[config.mk]
export PLATFORM = asap7
export DESIGN_NAME = arb_grant_mux_flat
export DESIGN_NICKNAME = d
export VERILOG_FILES = /design/src/rtl/arb_pkg.sv /design/src/rtl/arb_grant_mux_if.sv /design/src/rtl/arb_grant_mux_onehot_enc.sv /design/src/rtl/arb_grant_mux.sv /design/src/flat_wrapper.sv
export SDC_FILE = /design/constraint.sdc
export NUM_CORES = 1
export LEC_CHECK = 0
export CORE_ASPECT_RATIO = 1.4
export CORE_MARGIN = 1
export CORE_UTILIZATION = 55
export CORNER = BC
export DETAILED_ROUTE_END_ITERATION = 12
export DONT_BUFFER_PORTS = 1
export PLACE_DENSITY_LB_ADDON = 0.3
export SLEW_MARGIN = 20
export SYNTH_ARGS = -nofsm -noshare
export SYNTH_HDL_FRONTEND = slang
export SYNTH_HIERARCHICAL = 1
export SYNTH_MINIMUM_KEEP_SIZE = 0
export SYNTH_SLANG_ARGS = --single-unit
[constraint.sdc]
# times in ps, capacitances in fF
create_clock -name clk -period 230 [get_ports clk]
set_clock_uncertainty 10 [all_clocks]
set_input_delay 34.5 -clock clk [delete_from_list [all_inputs] [get_ports clk]]
set_output_delay 34.5 -clock clk [all_outputs]
set_load 1 [all_outputs]
[src/rtl/arb_pkg.sv]
// Shared types for the grant mux: requester count, FSM states and the
// one-hot grant decoder used on both sides of the arbiter.
package arb_pkg;

  localparam int NUM_REQ = 4;
  localparam int ID_W    = 2;

  typedef enum logic [1:0] {
    IDLE = 2'd0,
    XFER = 2'd1,
    DONE = 2'd2
  } state_t;

  typedef struct packed {
    logic            vld;
    logic [ID_W-1:0] idx;
  } oh_res_t;

  function automatic oh_res_t onehot_to_idx(
    input logic [NUM_REQ-1:0] oh
  );
    oh_res_t r;
    r.vld = 1'b0;
    r.idx = '0;
    case (oh)
      4'b0001: begin r.vld = 1'b1; r.idx = 2'd0; end
      4'b0010: begin r.vld = 1'b1; r.idx = 2'd1; end
      4'b0100: begin r.vld = 1'b1; r.idx = 2'd2; end
      4'b1000: begin r.vld = 1'b1; r.idx = 2'd3; end
      default: begin r.vld = 1'b0; r.idx = 2'd0; end
    endcase
    return r;
  endfunction

endpackage

[src/rtl/arb_grant_mux_if.sv]
// Per-requester beat bundle plus the shared master port.
// master: the mux side; slave: requesters and sink.
interface arb_grant_mux_if
  import arb_pkg::*;
#(
  parameter int DW = 8,
  parameter int LW = 4
) ();

  logic [NUM_REQ-1:0]    req_valid;
  logic [NUM_REQ*DW-1:0] req_data;
  logic [NUM_REQ*LW-1:0] req_len;
  logic [NUM_REQ-1:0]    req_ready;
  logic                  m_valid;
  logic [DW-1:0]         m_data;
  logic [ID_W-1:0]       m_id;
  logic                  m_last;
  logic                  m_ready;

  modport master (
    input  req_valid,
    input  req_data,
    input  req_len,
    output req_ready,
    output m_valid,
    output m_data,
    output m_id,
    output m_last,
    input  m_ready
  );

  modport slave (
    output req_valid,
    output req_data,
    output req_len,
    input  req_ready,
    input  m_valid,
    input  m_data,
    input  m_id,
    input  m_last,
    output m_ready
  );

endinterface

[src/rtl/arb_grant_mux_onehot_enc.sv]
// 4-bit one-hot to index encoder; vld is low for zero or multi-hot input.
module onehot_enc
  import arb_pkg::*;
(
  input  logic [NUM_REQ-1:0] oh,
  output logic [ID_W-1:0]    idx,
  output logic               vld
);

  oh_res_t res;

  always_comb begin
    res = onehot_to_idx(oh);
    idx = res.idx;
    vld = res.vld;
  end

endmodule

[src/rtl/arb_grant_mux.sv]
// Locks a one-hot grant owner for a whole burst and muxes its handshake.
// ARB_GRANT_MUX_TIMEOUT_EN adds a stall watchdog and a timeout output.
module arb_grant_mux
  import arb_pkg::*;
#(
  parameter int DW = 8,
  parameter int LW = 4
`ifdef ARB_GRANT_MUX_TIMEOUT_EN
  ,
  parameter int TO_CYCLES = 16
`endif
) (
  input  logic               clk,
  input  logic               rst,
  input  logic [NUM_REQ-1:0] grant,
  arb_grant_mux_if.master    bus,
  output logic               busy,
  output logic               done,
  output logic [ID_W-1:0]    done_id,
`ifdef ARB_GRANT_MUX_TIMEOUT_EN
  output logic               timeout,
`endif
  output logic               grant_err
);

  state_t          state_q, state_d;
  logic [ID_W-1:0] owner_q, owner_d;
  logic [LW-1:0]   cnt_q, cnt_d;
  logic            gerr_q, gerr_d;

  logic [ID_W-1:0]    g_idx;
  logic               g_vld;
  logic               hs;
  logic               mv;
  logic [NUM_REQ-1:0] rr;

`ifdef ARB_GRANT_MUX_TIMEOUT_EN
  localparam int SW = $clog2(TO_CYCLES + 1);
  logic [SW-1:0] stall_q, stall_d;
  logic          to_q, to_d;
`endif

  onehot_enc u_enc (
    .oh  (grant),
    .idx (g_idx),
    .vld (g_vld)
  );

  always_ff @(posedge clk or negedge rst) begin
    if (!rst) begin
      state_q <= IDLE;
      owner_q <= '0;
      cnt_q   <= '0;
      gerr_q  <= 1'b0;
`ifdef ARB_GRANT_MUX_TIMEOUT_EN
      stall_q <= '0;
      to_q    <= 1'b0;
`endif
    end else begin
      state_q <= state_d;
      owner_q <= owner_d;
      cnt_q   <= cnt_d;
      gerr_q  <= gerr_d;
`ifdef ARB_GRANT_MUX_TIMEOUT_EN
      stall_q <= stall_d;
      to_q    <= to_d;
`endif
    end
  end

  assign mv = bus.req_valid[owner_q];
  assign hs = (state_q == XFER) & mv & bus.m_ready;

  always_comb begin
    state_d     = state_q;
    owner_d     = owner_q;
    cnt_d       = cnt_q;
    gerr_d      = gerr_q;
    rr          = '0;
    bus.m_valid = 1'b0;
    bus.m_data  = '0;
    bus.m_id    = '0;
    bus.m_last  = 1'b0;
    busy        = 1'b0;
    done        = 1'b0;
    done_id     = '0;
`ifdef ARB_GRANT_MUX_TIMEOUT_EN
    stall_d     = stall_q;
    to_d        = 1'b0;
    timeout     = 1'b0;
`endif
    unique case (state_q)
      IDLE: begin
`ifdef ARB_GRANT_MUX_TIMEOUT_EN
        stall_d = '0;
`endif
        if (g_vld) begin
          owner_d = g_idx;
          cnt_d   = bus.req_len[g_idx*LW +: LW];
          state_d = XFER;
        end else if (|grant) begin
          gerr_d = 1'b1;
        end
      end
      XFER: begin
        busy        = 1'b1;
        bus.m_valid = mv;
        bus.m_data  = bus.req_data[owner_q*DW +: DW];
        bus.m_id    = owner_q;
        bus.m_last  = (cnt_q == '0);
        rr[owner_q] = bus.m_ready;
        if (hs) begin
          if (cnt_q == '0) state_d = DONE;
          else cnt_d = cnt_q - 1'b1;
`ifdef ARB_GRANT_MUX_TIMEOUT_EN
          stall_d = '0;
        end else if (stall_q == SW'(TO_CYCLES - 1)) begin
          state_d = DONE;
          to_d    = 1'b1;
        end else begin
          stall_d = stall_q + 1'b1;
`endif
        end
      end
      DONE: begin
        busy    = 1'b1;
        done    = 1'b1;
        done_id = owner_q;
        state_d = IDLE;
`ifdef ARB_GRANT_MUX_TIMEOUT_EN
        timeout = to_q;
`endif
      end
      default: state_d = IDLE;
    endcase
  end

  assign bus.req_ready = rr;
  assign grant_err     = gerr_q;

endmodule
[src/flat_wrapper.sv]
// flat-port wrapper written by rule: the top's interface ports become plain ports
module arb_grant_mux_flat import arb_pkg::*;
#(
  parameter int DW = 8,
  parameter int LW = 4

)
  (clk, rst, grant, busy, done, done_id, grant_err, bus_req_valid, bus_req_data, bus_req_len, bus_req_ready, bus_m_valid, bus_m_data, bus_m_id, bus_m_last, bus_m_ready);
  arb_grant_mux_if #(.DW(DW), .LW(LW)) bus_i ();
  input  logic clk;
  input  logic rst;
  input  logic [NUM_REQ-1:0] grant;
  output logic busy;
  output logic done;
  output logic [ID_W-1:0] done_id;
  output logic grant_err;
  input wire logic [$bits(bus_i.req_valid)-1:0] bus_req_valid;
  input wire logic [$bits(bus_i.req_data)-1:0] bus_req_data;
  input wire logic [$bits(bus_i.req_len)-1:0] bus_req_len;
  output wire logic [$bits(bus_i.req_ready)-1:0] bus_req_ready;
  output wire logic [$bits(bus_i.m_valid)-1:0] bus_m_valid;
  output wire logic [$bits(bus_i.m_data)-1:0] bus_m_data;
  output wire logic [$bits(bus_i.m_id)-1:0] bus_m_id;
  output wire logic [$bits(bus_i.m_last)-1:0] bus_m_last;
  input wire logic [$bits(bus_i.m_ready)-1:0] bus_m_ready;
  assign bus_i.req_valid = bus_req_valid;
  assign bus_i.req_data = bus_req_data;
  assign bus_i.req_len = bus_req_len;
  assign bus_req_ready = bus_i.req_ready;
  assign bus_m_valid = bus_i.m_valid;
  assign bus_m_data = bus_i.m_data;
  assign bus_m_id = bus_i.m_id;
  assign bus_m_last = bus_i.m_last;
  assign bus_i.m_ready = bus_m_ready;
  arb_grant_mux #(.DW(DW), .LW(LW)) u_core (.clk(clk), .rst(rst), .grant(grant), .bus(bus_i), .busy(busy), .done(done), .done_id(done_id), .grant_err(grant_err));
endmodule
# --- After elaboration in Yosys (flattened, before gate mapping) ---
# Index checks and enable logic that the tools add are counted.
classes:
  n_eq_ne: 10
  add_sub_neg: 1
  bitwise: 4
  reduce_logical: 10
  shift: 2
  magnitude_cmp: 2
  mux: 21
op_table:
  columns: ["cell", "count"]
  rows:
  - ["32-bit by 6-bit variable part select with 8-bit output", 1]
  - ["4-bit two-way mux", 4]
  - ["16-bit by 5-bit variable part select with 4-bit output", 1]
  - ["3-bit case mux with 4 select lines", 1]
  - ["2-bit two-way mux", 5]
  - ["8-bit two-way mux", 1]
  - ["4-bit case mux with 2 select lines", 1]
  - ["1-bit two-way mux", 6]
  - ["2-bit inequality test (second input constant)", 3]
  - ["3-bit AND reduction", 2]
  - ["4-bit bitwise AND", 1]
  - ["4-bit by 1-bit == test with 1-bit output (second input constant)", 1]
  - ["4-bit by 2-bit == test with 1-bit output (second input constant)", 1]
  - ["4-bit by 3-bit == test with 1-bit output (second input constant)", 1]
  - ["4-bit == test (second input constant)", 1]
  - ["4-bit logical NOT", 1]
  - ["2-bit case mux with 2 select lines", 1]
  - ["4-bit AND reduction", 1]
  - ["4-bit OR reduction", 1]
  - ["4-bit by 1-bit subtractor with 4-bit output (second input constant)", 1]
  - ["2-bit by 3-bit < comparator with 1-bit output (second input constant)", 1]
  - ["1-bit bitwise AND", 2]
  - ["1-bit binary-select mux with 2-bit select", 1]
  - ["1-bit demux with 2-bit select", 1]
  - ["10 further kinds", 10]
word_totals:
  output_inout_bits: 21
  reg_bits: 9
  word_cells: 54
  inputBits: 59

# --- Depth between registers and ports, before layout ---
logic_depth:
  word_depth: 6
  ltp_mapped: 10
  depth_no_buf: 8

# --- Hierarchy ---
# Netlist, hierarchy kept.
by_module_without_submodules:
  columns: ["module", "area_each_um2", "n_inst", "cells_per_inst"]
  rows:
  - ["arb_grant_mux", 16.957, 1, 165]
  - ["onehot_enc", 1.050, 1, 11]

# --- Worst setup path after synthesis ---
# OpenSTA, ideal clock, no wires.
synth_path:
  kind: "input to register"
  start: "in grant[3]"
  end: "reg u_core.cnt_q[0]"
  setup_time_ps: 15.1
  t_arrival_ps: 194.9
  path_buffers: 0
  path_stages: 8
  setup_slack_ps: 10.0
  path_cell_list: "XNOR2x2 -> OR3x1 -> INVx1 -> INVx1 -> OA211x2 -> OR3x1 -> OA211x2 -> AOI21x1"
synth_via:
  elab_chain_len: 5
synth_lines:
  columns: ["item", "line", "text"]
  rows:
  - ["from (decl)", "flat_wrapper.sv:12", "input logic [NUM_REQ-1:0] grant;"]
  - ["4-bit == test (tied with other cells)", "arb_pkg.sv:25", "case (oh)"]
  - ["3-bit case mux with 4 select lines (*)", "arb_pkg.sv:25", null]
  - ["named net u_core.g_idx[1]", "arb_grant_mux.sv:31", "logic [ID_W-1:0] g_idx;"]
  - ["16-bit by 5-bit variable part select with 4-bit output (*)", "arb_grant_mux.sv:99", "cnt_d = bus.req_len[g_idx*LW +: LW];"]
  - ["4-bit two-way mux (*)", "arb_grant_mux.sv:97", "if (g_vld) begin"]
  - ["4-bit case mux with 2 select lines (*)", "arb_grant_mux.sv:92", "unique case (state_q)"]
  - ["to (signal assigned)", "arb_grant_mux.sv:62", "cnt_q <= cnt_d;"]
  - ["to (decl)", "arb_grant_mux.sv:28", "logic [LW-1:0] cnt_q, cnt_d;"]
# Mark *: on every way through the listed nets, which the timed path passes. The rest lies on a longest branch. The select of a mux whose other input is x is not followed.
# A chain may end at the register's enable or synchronous reset.

# --- Worst setup path in the final report ---
layout_path:
  start: "reg u_core.owner_q[1]"
  end: "out bus_m_data[3]"
layout_via:
  elab_chain_len: 2
layout_lines:
  columns: ["item", "line", "text"]
  rows:
  - ["from (decl)", "arb_grant_mux.sv:27", "logic [ID_W-1:0] owner_q, owner_d;"]
  - ["from (signal assigned)", "arb_grant_mux.sv:61", "owner_q <= owner_d;"]
  - ["32-bit by 6-bit variable part select with 8-bit output", "arb_grant_mux.sv:108", "bus.m_data = bus.req_data[owner_q*DW +: DW];"]
  - ["8-bit two-way mux", "arb_grant_mux.sv:92", null]
  - ["to (decl)", "flat_wrapper.sv:22", "output wire logic [$bits(bus_i.m_data)-1:0] bus_m_data;"]
# Every way passes these cells.

==> metrics.csv <==
stage,metric,value,unit
outcome,status,"complete, no violations",
setup_path,critPathKind,reg2out,
layout,fillers,195,
global_route,grt_max_degree,16,
place,dp_hpwl,371.9,µm
sta,fmax,4430,MHz
clocking,clk_pin_slew_worst_paths,12,ps
yosys,synth_top_area_share,18.95,%
clocking,cts_tree,built,
drt,antenna_left,0,
drt,drc,0,
floorplanning,fp.dieH,8.769,µm
floorplanning,die_area,59.94,µm²
drt,first_pass_iters,3,
worst_hold_path,min_path_type,in2async,
power_and_ir_drop,power.density,29050,mW/mm²
yosys,synthDistinctLibCells,26,
sta,tightest_slew,56.04,ps
layout,num_antenna_cells,0,
drt,drtIter0Drc,21,
floorplanning,ioPinCount,80,
drt,drt-total-wl,435,µm
yosys,netlist_instances,176,
layout,drive_gt1_share,37.23,%
yosys,synth.most_common_cell,INVx1,
place,dpl_cell_area,19.54,µm²
global_route,grt_overflow_total,0,
layout,nets,248,
sta,min_period,225.7,ps
yosys,yosysWarningCount,34,
sta,rsz0062_at_grt,false,
clocking,cts_sinks,9,
floorplanning,rows,24,
flow_run,drv_cap,0,
setup_path,arrival,181,ps
place,place.gp.congestion,0.5409,
yosys,post_synth_instance_area,18.01,µm²
drt,avgRoutedWirePerCell,1.843,µm
drt,vias_per_cell,6.792,
floorplanning,core_area,31.14,µm²
clocking,clk_path_buf_depth,2,
sta,final.period_utilization,98.14,%
global_route,groute.usage.overall,8.696,%
yosys,synthTopCellsByCount,"INVx1 (25), AO21x1 (23), OA211x2 (20), AND2x2 (19), NAND2x1 (14)",
layout,fin_area,20.16,µm²
yosys,ys_seq_area_share,18.95,%
sta,tns,0,ps
clocking,cts_buffers,3,
layout,areaGrowthSynthToFinish,11.99,%
setup_path,cp_max_fo,14,
sta,relSlewSlack,82.49,%
power_and_ir_drop,ir_worst_vdd,7.752,mV
yosys,synth_flop_cell,DFFASRHQNx1,
setup_path,crit_path_end_kind,primary output,
global_route,grt_pass1_wl,665,µm
clocking,cts-root-buf,BUFx2,
setup_path,critPathRequiredTime,186,ps
yosys,synth_top_area_cell,DFFASRHQNx1,
yosys,yosys-top-cells-area,"DFFASRHQNx1 (19%), OA211x2 (13%), AO21x1 (11%)",
place,port_buffers,0,
yosys,synth_seq_cells,9,
sta,setup_violations,0,
setup_path,start_kind,flip-flop,
clocking,worstSkewPairLatency,28,ps
yosys,async_flop_share,100.0,%
clocking,cts_max_level,1,
yosys,avgSynthCellArea,0.1023,µm²
sta,finalHoldViolCount,0,
drt,vias,1603,
power_and_ir_drop,leakage,12.35,nW
floorplanning,die_w,6.835,µm
layout,finalNonFillerCells,236,
sta,slew_violations,0,
global_route,grt_pass1_vias,1578,
place,dp_cells,228,
floorplanning,start_util,57.82,%
-- metal layers --
layer | vias to the layer above | wire (µm) | track usage [%]
M7 | - | 0 | 0
M6 | 0 | 0 | 0
M5 | 0 | 23 | 4.324
M4 | 21 | 74 | 4.015
M3 | 142 | 210 | 18.58
M2 | 827 | 127 | 15.10
M1 | 613 | - | -
-- area by class of cell --
type                            count  area, µm²  area share, %
Clock buffer                        4     0.2916          1.446
Inverter                           28      1.312          6.508
Multi-Input combinational cell    126      12.22          60.59
Sequential cell                     9      3.412          16.92
Tap cell                           48      1.400          6.941
Tie cell                            9     0.3937          1.952
Timing Repair Buffer               12      1.137          5.640
-- power by group --
part	switching (mW)	internal (mW)	leakage, nW
logic	0.197	0.230	11.1
clock network	0.0200	0.0230	0.174
registers	0.0267	0.0889	1.07
total	0.244	0.342	12.4
-- sequential cells by signal (all words and copies together), names as in the netlist --
name              count
u_core/owner_q        2
u_core/state_q        2
u_core/grant_err      1
u_core/cnt_q          4
-- cells by family (layout without fill, tap and decap cells) --
logic type / Yosys count / count (layout) / synth area share, %
AOI/OAI and AO/OA: 50 / 50 / 28.58
xor gates and xnor gates: 2 / 2 / 1.862
buffers and inverters: 40 / 44 / 12.96
DFF: 9 / 9 / 18.95
other: 1 / 9 / 0.2429
and+or+nand+nor: 74 / 74 / 37.41
-- layout by cell type (no fill, tap or decap) --
cell / n
OA211x2: 20
AOI21x1: 3
AO21x1: 23
TIEHIx1: 9
INVx2: 3
INVx4: 1
AO32x1: 1
XNOR2x1: 1
OR4x1: 7
NAND3x1: 1
AND2x2: 19
OR3x1: 8
INVx1: 24
BUFx3: 8
DFFASRHQNx1: 9
BUFx6f: 2
AND4x2: 1
AND4x1: 4
NAND2x1: 14
OR2x2: 8
OAI21x1: 2
OA21x2: 1
XNOR2x2: 1
BUFx2: 6
AND3x1: 9
NOR2x1: 3
-- worst paths after layout --
kind,cells after the start,slack (ps),endpoint,start
min in group clk,3,13,u_core/state_q[1]$_DFFE_PN0P_,bus_m_ready
min,2,5,u_core/owner_q[0]$_DFFE_PN0P_,rst
max,5,4,bus_m_data[3],u_core/owner_q[1]$_DFFE_PN0P_
max in group asynchronous,2,194,u_core/state_q[1]$_DFFE_PN0P_,rst
min reg2reg,2,41,u_core/grant_err$_DFFE_PN0P_,u_core/grant_err$_DFFE_PN0P_
max reg2reg,6,14,u_core/cnt_q[3]$_DFFE_PN0P_,u_core/owner_q[1]$_DFFE_PN0P_
-- what timing repair did --
item,in CTS,in global routing
endpoints found under the setup margin,10,0
setup buffers,2,0
resized for setup,1,0
hold endpoints to repair,9,0
hold buffers,2,0
-- worst max-delay path, stage by stage, from the launching register on --
cell and delay (ps):
DFFASRHQNx1 54, BUFx6f 23, AND2x2 17, AO21x1 15, OR2x2 16, OA211x2 25
-- metrics by stage --
stage / utilization (%) / setup slack [ps] / power, mW / hold WS [ps]
2_1_floorplan: - / 9.996 / 0.4959 / 7.597
3_3_place_gp: 62.73 / 16.96 / 0.5260 / 7.817
3_5_place_dp: 62.73 / 14.37 / 0.5333 / 7.770
4_1_cts: 64.75 / 4.518 / 0.5864 / 4.164
5_1_grt: 64.75 / 0.2235 / 0.6069 / 5.005
6_report: 64.75 / 4.267 / 0.5858 / 4.652
Power figures use the tool's default switching activity.
